[config.mk]
export PLATFORM = ihp-sg13g2
export DESIGN_NAME = nrf_spi_xfer
export DESIGN_NICKNAME = d
export VERILOG_FILES = /design/src/rtl/nrf_spi_xfer_pkg.sv /design/src/rtl/spi_byte_shifter.sv /design/src/rtl/nrf_spi_xfer.sv
export SDC_FILE = /design/constraint.sdc
export NUM_CORES = 1
export LEC_CHECK = 0
export BUFFER_PORTS_ARGS = -buffer_cell sg13g2_buf_4
export CAP_MARGIN = 5
export CORE_MARGIN = 20
export CORE_UTILIZATION = 45
export CTS_BUF_LIST = sg13g2_buf_16
export CTS_CLUSTER_SIZE = 4
export DETAILED_ROUTE_END_ITERATION = 6
export PLACE_DENSITY = 0.68
export SLEW_MARGIN = 20
export SYNTH_ARGS = -nofsm -noshare
export SYNTH_HDL_FRONTEND = slang
export SYNTH_SLANG_ARGS = --single-unit
[constraint.sdc]
create_clock -name clk_clk -period 1.3 [get_ports clk_clk]
set_input_delay 0.26 -clock clk_clk [delete_from_list [all_inputs] [get_ports clk_clk]]
set_output_delay 0.26 -clock clk_clk [all_outputs]
set_load 0.05 [all_outputs]
[src/rtl/nrf_spi_xfer_pkg.sv]
// Shared types and constants for the nRF24L01+ SPI transaction engine.
// Command opcodes are provided for software-facing code and benches.
package nrf_spi_xfer_pkg;

   typedef enum logic [2:0] {
      StIdle,
      StCsnSetup,
      StLoad,
      StShift,
      StCsnHold,
      StGap
   } xfer_state_e;

   localparam logic [7:0] CmdRRegister  = 8'h00;
   localparam logic [7:0] CmdWRegister  = 8'h20;
   localparam logic [7:0] CmdRRxPayload = 8'h61;
   localparam logic [7:0] CmdWTxPayload = 8'hA0;
   localparam logic [7:0] CmdFlushTx    = 8'hE1;
   localparam logic [7:0] CmdFlushRx    = 8'hE2;
   localparam logic [7:0] CmdNop        = 8'hFF;

   function automatic logic [5:0] clamp_len(logic [5:0] len, int unsigned max_len);
      if (len > 6'(max_len)) return 6'(max_len);
      return len;
   endfunction

endpackage

[src/rtl/spi_byte_shifter.sv]
// One SPI mode-0 byte: SCK half-period divider, MSB-first TX/RX shift and byte_done pulse.
// Idle between bytes with SCK low; a new byte starts on load_i.
module spi_byte_shifter #(
   parameter int unsigned CLK_DIV = 4
) (
   input  logic       clk_i,
   input  logic       rst_ni,
   input  logic       load_i,
   input  logic [7:0] tx_byte_i,
   input  logic       miso_i,
   output logic       sck_o,
   output logic       mosi_o,
   output logic [7:0] rx_byte_o,
   output logic       byte_done_o
);

   localparam logic [7:0] DivLast = 8'(CLK_DIV - 1);

   logic       active_q, active_d;
   logic       sck_q, sck_d;
   logic       done_q, done_d;
   logic [7:0] div_q, div_d;
   logic [2:0] bit_q, bit_d;
   logic [7:0] tx_q, tx_d;
   logic [7:0] rx_sh_q, rx_sh_d;
   logic [7:0] rx_q, rx_d;

   always_comb begin
      active_d = active_q;
      sck_d    = sck_q;
      done_d   = 1'b0;
      div_d    = div_q;
      bit_d    = bit_q;
      tx_d     = tx_q;
      rx_sh_d  = rx_sh_q;
      rx_d     = rx_q;
      if (load_i) begin
         active_d = 1'b1;
         sck_d    = 1'b0;
         div_d    = 8'd0;
         bit_d    = 3'd0;
         tx_d     = tx_byte_i;
      end else if (active_q) begin
         if (div_q == DivLast) begin
            div_d = 8'd0;
            if (!sck_q) begin
               sck_d   = 1'b1;
               rx_sh_d = {rx_sh_q[6:0], miso_i};
            end else begin
               sck_d = 1'b0;
               if (bit_q == 3'd7) begin
                  // MOSI holds the last bit; the next load replaces it.
                  active_d = 1'b0;
                  done_d   = 1'b1;
                  rx_d     = rx_sh_q;
               end else begin
                  bit_d = bit_q + 3'd1;
                  tx_d  = {tx_q[6:0], 1'b0};
               end
            end
         end else begin
            div_d = div_q + 8'd1;
         end
      end
   end

   always_ff @(posedge clk_i or negedge rst_ni) begin
      if (!rst_ni) begin
         active_q <= 1'b0;
         sck_q    <= 1'b0;
         done_q   <= 1'b0;
         div_q    <= 8'd0;
         bit_q    <= 3'd0;
         tx_q     <= 8'd0;
         rx_sh_q  <= 8'd0;
         rx_q     <= 8'd0;
      end else begin
         active_q <= active_d;
         sck_q    <= sck_d;
         done_q   <= done_d;
         div_q    <= div_d;
         bit_q    <= bit_d;
         tx_q     <= tx_d;
         rx_sh_q  <= rx_sh_d;
         rx_q     <= rx_d;
      end
   end

   assign sck_o       = sck_q;
   assign mosi_o      = tx_q[7];
   assign rx_byte_o   = rx_q;
   assign byte_done_o = done_q;

endmodule

[src/rtl/nrf_spi_xfer.sv]
// nRF24L01+ SPI transaction engine: CSN-framed multi-byte transfer with TX/RX streaming,
// plus IRQ synchroniser and CE register.
module nrf_spi_xfer
   import nrf_spi_xfer_pkg::*;
#(
   parameter int unsigned CLK_DIV      = 4,
   parameter int unsigned CSN_HIGH_MIN = 4,
   parameter int unsigned MAX_LEN      = 33
) (
   input  logic       clk_clk,
   input  logic       reset_reset_n,
   input  logic       start,
   input  logic [5:0] len,
   input  logic [7:0] tx_data,
   input  logic       tx_valid,
   output logic       tx_ready,
   output logic [7:0] rx_data,
   output logic       rx_valid,
   output logic       busy,
   output logic       done,
   input  logic       ce_in,
   output logic       nrf_ce,
   output logic       nrf_csn,
   output logic       nrf_sck,
   output logic       nrf_mosi,
   input  logic       nrf_miso,
   input  logic       nrf_irq,
   output logic       irq_n_sync
);

   localparam logic [7:0] DivLast = 8'(CLK_DIV - 1);
   localparam logic [7:0] GapLast = 8'(CSN_HIGH_MIN - 1);

   xfer_state_e state_q, state_d;
   logic [7:0]  cnt_q, cnt_d;
   logic [5:0]  len_q, len_d;
   logic [5:0]  byte_cnt_q, byte_cnt_d;
   logic        csn_q, csn_d;
   logic        done_q, done_d;
   logic        ce_q;
   logic        irq_meta_q, irq_sync_q;
   logic        load;
   logic        byte_done;

   always_comb begin
      state_d    = state_q;
      cnt_d      = cnt_q;
      len_d      = len_q;
      byte_cnt_d = byte_cnt_q;
      done_d     = 1'b0;
      tx_ready   = 1'b0;
      load       = 1'b0;
      unique case (state_q)
         StIdle: begin
            if (start && (len != 6'd0)) begin
               len_d      = clamp_len(len, MAX_LEN);
               byte_cnt_d = 6'd0;
               cnt_d      = 8'd0;
               state_d    = StCsnSetup;
            end
         end
         StCsnSetup: begin
            if (cnt_q == DivLast) begin
               cnt_d   = 8'd0;
               state_d = StLoad;
            end else begin
               cnt_d = cnt_q + 8'd1;
            end
         end
         StLoad: begin
            tx_ready = 1'b1;
            if (tx_valid) begin
               load    = 1'b1;
               state_d = StShift;
            end
         end
         StShift: begin
            if (byte_done) begin
               byte_cnt_d = byte_cnt_q + 6'd1;
               if (byte_cnt_d == len_q) begin
                  cnt_d   = 8'd0;
                  state_d = StCsnHold;
               end else begin
                  state_d = StLoad;
               end
            end
         end
         StCsnHold: begin
            if (cnt_q == DivLast) begin
               cnt_d   = 8'd0;
               done_d  = 1'b1;
               state_d = StGap;
            end else begin
               cnt_d = cnt_q + 8'd1;
            end
         end
         StGap: begin
            if (cnt_q == GapLast) begin
               cnt_d   = 8'd0;
               state_d = StIdle;
            end else begin
               cnt_d = cnt_q + 8'd1;
            end
         end
         default: state_d = StIdle;
      endcase
      // CSN is registered from the next state so the pin never sees decode glitches.
      csn_d = (state_d == StIdle) || (state_d == StGap);
   end

   always_ff @(posedge clk_clk or negedge reset_reset_n) begin
      if (!reset_reset_n) begin
         state_q    <= StIdle;
         cnt_q      <= 8'd0;
         len_q      <= 6'd0;
         byte_cnt_q <= 6'd0;
         csn_q      <= 1'b1;
         done_q     <= 1'b0;
         ce_q       <= 1'b0;
         irq_meta_q <= 1'b1;
         irq_sync_q <= 1'b1;
      end else begin
         state_q    <= state_d;
         cnt_q      <= cnt_d;
         len_q      <= len_d;
         byte_cnt_q <= byte_cnt_d;
         csn_q      <= csn_d;
         done_q     <= done_d;
         ce_q       <= ce_in;
         irq_meta_q <= nrf_irq;
         irq_sync_q <= irq_meta_q;
      end
   end

   spi_byte_shifter #(
      .CLK_DIV(CLK_DIV)
   ) u_shifter (
      .clk_i      (clk_clk),
      .rst_ni     (reset_reset_n),
      .load_i     (load),
      .tx_byte_i  (tx_data),
      .miso_i     (nrf_miso),
      .sck_o      (nrf_sck),
      .mosi_o     (nrf_mosi),
      .rx_byte_o  (rx_data),
      .byte_done_o(byte_done)
   );

   assign rx_valid   = byte_done;
   assign busy       = (state_q != StIdle) && (state_q != StGap);
   assign done       = done_q;
   assign nrf_csn    = csn_q;
   assign nrf_ce     = ce_q;
   assign irq_n_sync = irq_sync_q;

endmodule
==> results.py, run 1 <==
metrics = {
    "grt": {
        "antenna_found_initial": 0,
        "grt_pass1_vias": 2645,
        "overflow": 0,
        "grt_pass1_wl_mm": 16.6,
        "grt_max_degree": 17,
        "grt_use_total_pct": 6.12,
    },
    "logic_synthesis": {
        "synth_seq_cells": 66,
        "synth_top_area_cell": "dfrbpq_1",
        "syn_inst": 321,
        "synth_warnings": 1,
        "synth_top_area_share_pct": 53.4,
        "synth_fp_nets": 342,
        "avgSynthCellArea_sq_um": 18.9,
        "ys_top_cells_by_area": "dfrbpq_1 53%, mux2_1 11%, o21ai_1 4.3%, xnor2_1 3.6%, a21oi_1 3.0%",
        "syn_area_sq_mm": 0.00606,
        "ys_types": 30,
        "ys_seq_area_share_pct": 53.4,
    },
    "flow_run": {
        "drv_cap": 0,
    },
    "critical_path": {
        "r2r_slack_ps": 70,
        "arrival_ps": 1320,
        "path_class": "reg -> reg",
        "reg2regPathDepth": 6,
        "path_common_cell": "mux2_1",
        "cp-end-kind": "flop",
        "crit_required_ps": 1390,
        "path_cells": "nor4_1, and4_1, and3_1, buf_8, mux2_1, mux2_1",
        "reg2reg_from": "u_shifter.div_q[6]$_DFFE_PN0P_",
        "cp_max_fo": 8,
        "reg2reg_to": "u_shifter.tx_q[3]$_DFFE_PN0P_",
        "slowest_delay_ps": 210,
        "critPathLaunchType": "flop",
        "slowest_stage": "and4_1",
    },
    "clock_network": {
        "root_buffer": "buf_16",
        "ctsResizeCount": 0,
        "cts_hold_buf": 0,
        "tritoncts": "done",
        "htreeDepth": 4,
        "clock_latency_ps": 210,
        "clockBufferDepth": 2,
        "clkTransAtPathRegs_ps": 20,
        "postCtsSetupRepairBufs": 0,
        "numCtsBuffers": 17,
        "cts_sinks": 66,
    },
    "routing": {
        "routed-via-count": 2512,
        "totalWireLength_mm": 10.1,
        "drtIter0Drc": 100,
        "metal3_wirelength_mm": 4.46,
        "first_pass_iters": 4,
        "drcViolationCount": 0,
        "wl_metal4_um": 175,
        "avgRoutedWirePerCell_um": 24.2,
        "wl_metal2_mm": 5.42,
        "postRouteAntennaNets": 0,
        "vias_per_cell": 6.05,
    },
    "timing": {
        "fmax_ghz": 0.813,
        "fin_crit_ps": 1230,
        "drv_fanout": 1,
        "setup_viol": 0,
        "drv_slew": 0,
        "relSlewSlack_pct": 88.8,
        "fin_ws_ps": 70.1,
        "tightest_slew_ps": 281,
        "finalHoldViolations": 0,
        "whs_ps": 141,
        "period_share_pct": 94.6,
        "fin_skew_ps": 4.48,
    },
    "min_path": {
        "hp-class": "in -> reg",
        "min-delay-start": "ce_in",
        "hold_depth": 1,
        "hold_end": "nrf_ce$_DFF_PN0_",
    },
    "die": {
        "core_sq_mm": 0.0127,
        "pin_count": 38,
        "start_util_pct": 47.8,
        "dieArea_sq_mm": 0.0244,
        "fp.dieH_um": 156,
        "die_w_um": 156,
        "tap_cells": 0,
        "rows": 29,
    },
    "power": {
        "p_total_mw": 7.31,
        "peakVddDrop_uv": 9490,
        "p_leak_nw": 375,
        "powerDensity_mw_per_mm2": 958,
    },
    "placement": {
        "placed_area_sq_mm": 0.00677,
        "place_ws_ps": 28.7,
        "gp_congestion": 0.468,
        "place_hpwl_mm": 7.38,
        "io_buffers": 37,
    },
    "final_layout": {
        "multi_input_area_sq_mm": 0.00259,
        "nFillCells": 633,
        "drive_above_1_share_pct": 15.7,
        "regArea_sq_mm": 0.00323,
        "final_cell_area_sq_mm": 0.00763,
        "layout_commonest_cell": "dfrbpq_1",
        "final_nets": 424,
        "layout_common_cells": "66 x dfrbpq_1, 38 x mux2_1, 38 x buf_4, 30 x inv_1, 30 x buf_1",
        "area_growth_pct": 25.9,
        "diodes": 0,
    },
    "run_status": {
        "status": "finished with violations",
        "violations": "fanout limit",
    },
}
==> flip-flops by register name (all words and copies together) (netlist names) <==
signal and flops:
len_q 6, u_shifter.bit_q 3, irq_meta_q 1, irq_n_sync 1, u_shifter.byte_done_o 1, u_shifter.rx_sh_q 8
u_shifter.div_q 8, u_shifter.active_q 1, u_shifter.rx_byte_o 8, byte_cnt_q 6, state_q 3, done 1
u_shifter.sck_o 1, nrf_csn 1, u_shifter.tx_q 8, cnt_q 8, nrf_ce 1
==> kinds of logic after synthesis <==
kind of cell           count (synthesis)  share of synthesized area, %
AND/OR/NAND/NOR                      111                          17.3
flip-flops                            66                          53.4
AO/OA/AOI/OAI                         57                          8.98
multiplexers                          38                          11.4
buffers and inverters                 28                          3.98
XOR/XNOR                              21                          5.03
==> stage by stage <==
step           setup TNS, ps  util [%]  instances
6_report                   0      60.2        415
5_1_grt                -9.60      60.2        415
4_1_cts                    0      60.1        413
3_5_place_dp               0      53.4        382
3_3_place_gp               0      53.4        382
2_1_floorplan              0         -        321
==> how the worst max path moves through the flow <==
stage | cells past startpoint | end | startpoint | slack [ps]
2_1_floorplan | 6 | state_q[2]$_DFF_PN0_ | byte_cnt_q[0]$_DFFE_PN0P_ | 50
3_3_place_gp | 6 | cnt_q[3]$_DFFE_PN0P_ | len[4] | 40
3_5_place_dp | 6 | cnt_q[0]$_DFFE_PN0P_ | len[4] | 30
4_1_cts | 6 | u_shifter.tx_q[3]$_DFFE_PN0P_ | u_shifter.div_q[6]$_DFFE_PN0P_ | 30
5_1_grt | 6 | state_q[2]$_DFF_PN0_ | byte_cnt_q[0]$_DFFE_PN0P_ | -10
6_report | 6 | u_shifter.tx_q[3]$_DFFE_PN0P_ | u_shifter.div_q[6]$_DFFE_PN0P_ | 70
==> area by class of cell <==
class / count / share of cell area [%]
Inverter: 16 / 1.14
Timing Repair Buffer: 75 / 11.5
Clock buffer: 17 / 10.1
Multi-Input combinational cell: 227 / 33.9
Clock inverter: 14 / 0.999
Sequential cell: 66 / 42.4
==> synth_stat cells <==
| cell type | count |
|---|---|
| buf_2 | 2 |
| nor2_1 | 20 |
| or3_1 | 3 |
| a22oi_1 | 1 |
| xnor2_1 | 15 |
| nor4_1 | 3 |
| a21oi_1 | 20 |
| nor3_1 | 2 |
| nand2_1 | 24 |
| and3_1 | 8 |
| o21ai_1 | 29 |
| nor2_2 | 1 |
| buf_4 | 2 |
| or2_1 | 1 |
| and2_1 | 7 |
| xor2_1 | 6 |
| nand4_1 | 7 |
| a21o_1 | 7 |
| nand3b_1 | 2 |
| nand2b_1 | 4 |
| mux2_1 | 38 |
| nor2b_1 | 7 |
| nor4_2 | 2 |
| and4_1 | 3 |
| buf_1 | 5 |
| buf_8 | 3 |
| nand3_1 | 15 |
| or4_1 | 2 |
| dfrbpq_1 | 66 |
| inv_1 | 16 |
==> worst max-delay path: cells and delay by family (launching register included) <==
family | cells | cell delay (ps)
and+or+nand+nor | 3 | 550
DFF | 1 | 190
buffers and inverters | 1 | 100
muxes | 2 | 270
==> power by group <==
group / internal [mW] / switching (mW) / total [mW]
Clock: 1.92 / 0.759 / 2.67
Sequential: 3.33 / 0.240 / 3.57
Combinational: 0.596 / 0.472 / 1.07
Total: 5.84 / 1.47 / 7.31
==> metal layers <==
layer	global-route usage, %	part of all wire, %
Metal2	15.6	54
Metal3	9.56	44
Metal4	0	1.7
Metal5	0	0
No activity file was read; power rests on OpenSTA's default activity.
==> run 2, diff against run 1 <==
--- a/config.mk
+++ b/config.mk
@@ -5,6 +5,7 @@
 export SDC_FILE = /design/constraint.sdc
 export NUM_CORES = 1
 export LEC_CHECK = 0
+export ABC_AREA = 1
 export BUFFER_PORTS_ARGS = -buffer_cell sg13g2_buf_4
 export CAP_MARGIN = 5
 export CORE_MARGIN = 20
==> results.py, run 2 <==
metrics = {
    "final_layout": {
        "diodes": 0,
        "area_growth_pct": 32.4,
        "layout_common_cells": "66 x nand2_1, 60 x dfrbpq_1, 59 x inv_1, 41 x nor2_1, 39 x o21ai_1",
        "final_nets": 498,
        "drive_above_1_share_pct": 22.9,
        "layout_commonest_cell": "nand2_1",
        "fin_util_pct": 61.7,
        "nFillCells": 653,
        "final_cell_area_sq_mm": 0.00759,
    },
    "clock_network": {
        "numCtsBuffers": 17,
        "cts_hold_buf": 0,
        "tritoncts": "done",
        "cts_sinks": 66,
        "clkTransAtPathRegs_ps": 20,
        "clock_latency_ps": 210,
        "clockBufferDepth": 2,
        "htreeDepth": 4,
        "root_buffer": "buf_16",
    },
    "logic_synthesis": {
        "yosys-top-cells-count": "81 x nand2_1, 66 x dfrbpq_1, 48 x inv_1",
        "ys_seq_area_share_pct": 56.4,
        "synth_top_area_share_pct": 56.4,
        "avgSynthCellArea_sq_um": 15.2,
        "syn_area_sq_mm": 0.00573,
        "synth_top_area_cell": "dfrbpq_1",
        "synth_warnings": 1,
        "synth_seq_cells": 66,
        "synth.most_common_cell": "nand2_1",
        "synth-main-ff-cell": "dfrbpq_1",
        "ys_top_cells_by_area": "dfrbpq_1 56%, nand2_1 10%, o21ai_1 6.2%, nor2_1 5.4%, inv_1 4.6%",
        "synth_fp_nets": 398,
        "syn_inst": 377,
        "ys_types": 25,
    },
    "power": {
        "powerDensity_mw_per_mm2": 1080,
        "peakVddDrop_uv": 15900,
        "p_leak_nw": 348,
        "p_total_mw": 8.19,
    },
    "critical_path": {
        "cp.depth": 12,
        "slowest_delay_ps": 200,
        "cp_max_fo": 8,
        "crit_required_ps": 1390,
        "reg2regPathDepth": 12,
        "cp-end-kind": "flop",
        "path_common_cell": "nand2_2",
        "path_class": "reg -> reg",
        "critical_path_buf_inv_count": 1,
        "critPathLaunchType": "flop",
        "cp_top_family": "simple AND/OR/NAND/NOR gates",
        "arrival_ps": 1400,
        "path_cells": "nand3_1, nor2_2, nand3_1, nand2_2, nand2_2, nand2_2, nand3_1, nand2_2, nand2_2, buf_8, nand2_2, nand2_2",
        "slowest_stage": "dfrbpq_2",
    },
    "placement": {
        "placed_area_sq_mm": 0.00655,
        "gp_congestion": 0.487,
        "io_buffers": 37,
        "place_hpwl_mm": 7.44,
    },
    "timing": {
        "drv_slew": 0,
        "rsz0062_at_grt": "yes",
        "period_share_pct": 101,
        "fin_crit_ps": 1310,
        "fin_skew_ps": 5.07,
        "fin_ws_ps": -12.0,
        "fmax_ghz": 0.762,
        "tightest_slew_ps": 298,
        "relSlewSlack_pct": 88.1,
        "drv_fanout": 1,
        "finalHoldViolations": 0,
        "setup_viol": 7,
        "whs_ps": 139,
    },
    "routing": {
        "vias_per_cell": 5.62,
        "routed-via-count": 2747,
        "wl_metal2_mm": 5.73,
        "postRouteAntennaNets": 0,
        "wl_metal4_um": 402,
        "first_pass_iters": 4,
        "drtIter0Drc": 106,
        "metal3_wirelength_mm": 4.03,
        "totalWireLength_mm": 10.2,
        "avgRoutedWirePerCell_um": 20.8,
        "drcViolationCount": 0,
    },
    "min_path": {
        "hp-class": "in -> reg",
        "hold_depth": 1,
    },
    "grt": {
        "grt_pass1_wl_mm": 16.4,
        "overflow": 0,
        "grt_pass1_vias": 2724,
        "grt_use_total_pct": 6.07,
        "antenna_found_initial": 0,
        "grt_max_degree": 17,
    },
    "die": {
        "core_sq_mm": 0.0123,
        "pin_count": 38,
        "fp.dieH_um": 153,
        "rows": 29,
        "start_util_pct": 46.6,
        "die_w_um": 153,
        "tap_cells": 0,
        "dieArea_sq_mm": 0.0234,
    },
    "run_status": {
        "status": "finished with violations",
        "violations": "fanout limit, setup timing",
    },
    "flow_run": {
        "drv_cap": 0,
    },
}
==> run 2: cell types whose count changed in the layout (fill, tap and decap cells not counted), moves of 8 or more <==
cell / previous run / this run
nand2_2: 0 / 25
nor2_1: 20 / 41
nor3_1: 2 / 19
mux2_1: 38 / 2
xnor2_1: 15 / 0
o21ai_1: 29 / 39
nand2_1: 24 / 66
and3_1: 8 / 0
inv_1: 30 / 59
==> run 2: metal layers <==
layer | vias to the layer above | GRT usage (%) | part of all wire (%)
Metal5 | - | 0 | 0
Metal4 | 0 | 0 | 4.0
Metal2 | 1206 | 16.1 | 56
Metal1 | 1476 | - | -
Metal3 | 65 | 9.05 | 40
==> run 2: final timing paths <==
check | from | endpoint | slack (ps)
worst min-delay path | ce_in | nrf_ce$_DFF_PN0_ | 140
worst min register to register | irq_meta_q$_DFF_PN1_ | irq_n_sync$_DFF_PN1_ | 190
max in group asynchronous | reset_reset_n | state_q[2]$_DFF_PN0_ | 650
worst max-delay path | byte_cnt_q[0]$_DFFE_PN0P_ | cnt_q[5]$_DFFE_PN0P_ | -10
worst max register to register | byte_cnt_q[0]$_DFFE_PN0P_ | cnt_q[5]$_DFFE_PN0P_ | -10
min in group asynchronous | reset_reset_n | u_shifter.tx_q[5]$_DFFE_PN0P_ | 270
==> run 2: area by class of cell <==
| type | instances | area (sq um) | area share [%] |
|---|---|---|---|
| flip-flops and latches | 66 | 3240 | 42.7 |
| repair buffers | 86 | 974 | 12.8 |
| multi-input cells | 257 | 2250 | 29.7 |
| clock inverters | 14 | 76.2 | 1.00 |
| inverters | 49 | 274 | 3.61 |
| clock buffers | 17 | 771 | 10.2 |
==> run 2: cells by family (layout without fill, tap and decap cells) <==
kind of cell | Yosys count | in the layout | synth area share (%)
buf+inv | 54 | 166 | 5.54
simple gates | 199 | 199 | 28.4
flops | 66 | 66 | 56.4
mux | 2 | 2 | 0.633
xor+xnor | 1 | 1 | 0.253
compound gates | 55 | 55 | 8.77
==> run 2: report_power, final <==
group | switching [mW] | internal (mW) | total, mW
clock network | 0.754 | 1.92 | 2.67
registers | 0.241 | 3.59 | 3.83
logic | 1.01 | 0.682 | 1.69
==> run 2: what timing repair did <==
item	4_1_cts	5_1_grt
gates resized for setup	4	26
hold endpoints to repair	0	0
setup buffers	2	9
endpoints found under the setup margin	5	32
pin swaps	4	12
==> run 2: worst register-to-register path: stages, from the launching register on <==
cell	delay [ps]
dfrbpq_2	200
nand3_1	160
nor2_2	110
nand3_1	150
nand2_2	80
nand2_2	50
nand2_2	40
nand3_1	80
nand2_2	70
nand2_2	70
buf_8	100
nand2_2	30
nand2_2	40
==> run 2: through the flow <==
step	worst slack [ps]	TNS, ps	std cells
5_1_grt	-137	-1350	489
2_1_floorplan	-99.9	-1690	377
4_1_cts	2.00	0	480
6_report	-12.0	-50.6	489
3_3_place_gp	49.4	0	447
3_5_place_dp	-7.71	-11.0	447
==> run 3, diff against run 2 <==
--- a/config.mk
+++ b/config.mk
@@ -13,6 +13,7 @@
 export CTS_BUF_LIST = sg13g2_buf_16
 export CTS_CLUSTER_SIZE = 4
 export DETAILED_ROUTE_END_ITERATION = 6
+export MAX_ROUTING_LAYER = Metal4
 export PLACE_DENSITY = 0.68
 export SLEW_MARGIN = 20
 export SYNTH_ARGS = -nofsm -noshare
==> results.py, run 3 (synthesis results as in run 2) <==
metrics = {
    "die": {
        "core_sq_mm": 0.0123,
        "pin_count": 38,
        "fp.dieH_um": 153,
        "dieArea_sq_mm": 0.0234,
        "die_w_um": 153,
        "rows": 29,
        "start_util_pct": 46.6,
        "tap_cells": 0,
    },
    "power": {
        "peakVddDrop_uv": 15900,
        "p_leak_nw": 350,
        "p_total_mw": 8.13,
        "powerDensity_mw_per_mm2": 1080,
    },
    "timing": {
        "fin_ws_ps": -17.2,
        "setup_viol": 6,
        "fmax_ghz": 0.759,
        "whs_ps": 138,
        "tightest_slew_ps": 296,
        "relSlewSlack_pct": 88.2,
        "drv_fanout": 1,
        "finalHoldViolations": 0,
        "fin_crit_ps": 1320,
        "rsz0062_at_grt": "yes",
        "fin_skew_ps": 4.87,
        "drv_slew": 0,
        "period_share_pct": 101,
    },
    "placement": {
        "dp.cells": 447,
        "io_buffers": 37,
        "gp_congestion": 0.599,
        "place_hpwl_mm": 7.44,
        "placed_area_sq_mm": 0.00655,
    },
    "grt": {
        "grt_use_total_pct": 8.44,
        "overflow": 0,
        "antenna_found_initial": 0,
        "grt_pass1_vias": 2751,
        "grt_pass1_wl_mm": 16.4,
        "grt_max_degree": 17,
    },
    "routing": {
        "totalWireLength_mm": 10.1,
        "vias_per_cell": 5.56,
        "avgRoutedWirePerCell_um": 20.7,
        "drcViolationCount": 0,
        "drtIter0Drc": 107,
        "postRouteAntennaNets": 0,
        "first_pass_iters": 4,
        "routed-via-count": 2710,
    },
    "final_layout": {
        "layout_commonest_cell": "nand2_1",
        "area_growth_pct": 31.5,
        "diodes": 0,
        "final_nets": 496,
        "drive_above_1_share_pct": 21.4,
        "final_cells": 487,
        "layout_common_cells": "70 x nand2_1, 61 x dfrbpq_1, 59 x inv_1, 41 x nor2_1, 39 x o21ai_1",
        "final_cell_area_sq_mm": 0.00754,
    },
    "clock_network": {
        "tritoncts": "done",
        "clkTransAtPathRegs_ps": 20,
        "htreeDepth": 4,
        "root_buffer": "buf_16",
        "cts_hold_buf": 0,
        "clockBufferDepth": 2,
        "clock_latency_ps": 210,
        "cts_sinks": 66,
        "numCtsBuffers": 17,
    },
    "critical_path": {
        "path_class": "reg -> reg",
        "path_common_cell": "nand2_2",
        "critical_path_buf_inv_count": 0,
        "cp-end-kind": "flop",
        "cp_max_fo": 8,
        "path_cells": "nand3_1, nor2_2, nand3_1, nand2_2, nand2_2, nand2_2, nand3_1, nand2_2, nand2_2, nand2_1, nand2_1",
        "r2r_slack_ps": -20,
        "slowest_delay_ps": 200,
        "cp_top_family": "simple AND/OR/NAND/NOR gates",
        "critPathLaunchType": "flop",
        "slowest_stage": "dfrbpq_2",
        "arrival_ps": 1410,
        "crit_required_ps": 1390,
    },
    "run_status": {
        "violations": "fanout limit, setup timing",
        "status": "finished with violations",
    },
    "flow_run": {
        "drv_cap": 0,
    },
    "min_path": {
        "hp-class": "in -> reg",
    },
}
## run 3: repair_timing
item	4_1_cts	5_1_grt
pin swaps	4	9
setup buffers	2	7
gates resized for setup	4	19
endpoints found under the setup margin	5	32
cloned	0	0
## run 3: stage by stage
step                      utilization, %  setup WS [ps]  setup TNS (ps)
final                               61.2          -17.2           -48.7
after global placement              53.2           49.4               0
after CTS                           60.4           2.00               0
after floorplan                        -          -99.9           -1690
after global routing                61.2           -147           -1390
after detailed placement            53.2          -7.71           -11.0
## run 3: power breakdown
| group | total, mW | switching (mW) | internal, mW |
|---|---|---|---|
| sequential | 3.83 | 0.236 | 3.59 |
| clock | 2.67 | 0.756 | 1.92 |
| combinational | 1.64 | 0.990 | 0.645 |
## run 3: worst paths after layout
path,start,cells past startpoint,endpoint
worst max-delay path,byte_cnt_q[0]$_DFFE_PN0P_,11,cnt_q[0]$_DFFE_PN0P_
worst min-delay path,ce_in,1,nrf_ce$_DFF_PN0_
worst max register to register,byte_cnt_q[0]$_DFFE_PN0P_,11,cnt_q[0]$_DFFE_PN0P_
worst min register to register,irq_meta_q$_DFF_PN1_,0,irq_n_sync$_DFF_PN1_
max in group asynchronous,reset_reset_n,3,cnt_q[1]$_DFFE_PN0P_
min in group asynchronous,reset_reset_n,1,u_shifter.tx_q[5]$_DFFE_PN0P_
## run 3: worst register-to-register path, stage delays in order, from the launching register on
cell and delay (ps):
dfrbpq_2 200, nand3_1 160, nor2_2 110, nand3_1 160, nand2_2 70, nand2_2 50
nand2_2 40, nand3_1 80, nand2_2 70, nand2_2 140, nand2_1 60, nand2_1 50
## run 3: layer usage
layer	part of all wire [%]	vias up	wire length (um)	global-route usage (%)
Metal5	0	-	0	-
Metal4	2.0	0	206	0
Metal3	40	40	4060	9.02
Metal2	58	1197	5830	16.1
Metal1	-	1473	-	-
## run 3: cell type report
cell class / count / area, sq um
Fill cell: 654 / 4770
Sequential cell: 66 / 3240
Multi-Input combinational cell: 257 / 2240
Timing Repair Buffer: 84 / 942
Clock buffer: 17 / 771
Inverter: 49 / 274
Clock inverter: 14 / 76.2
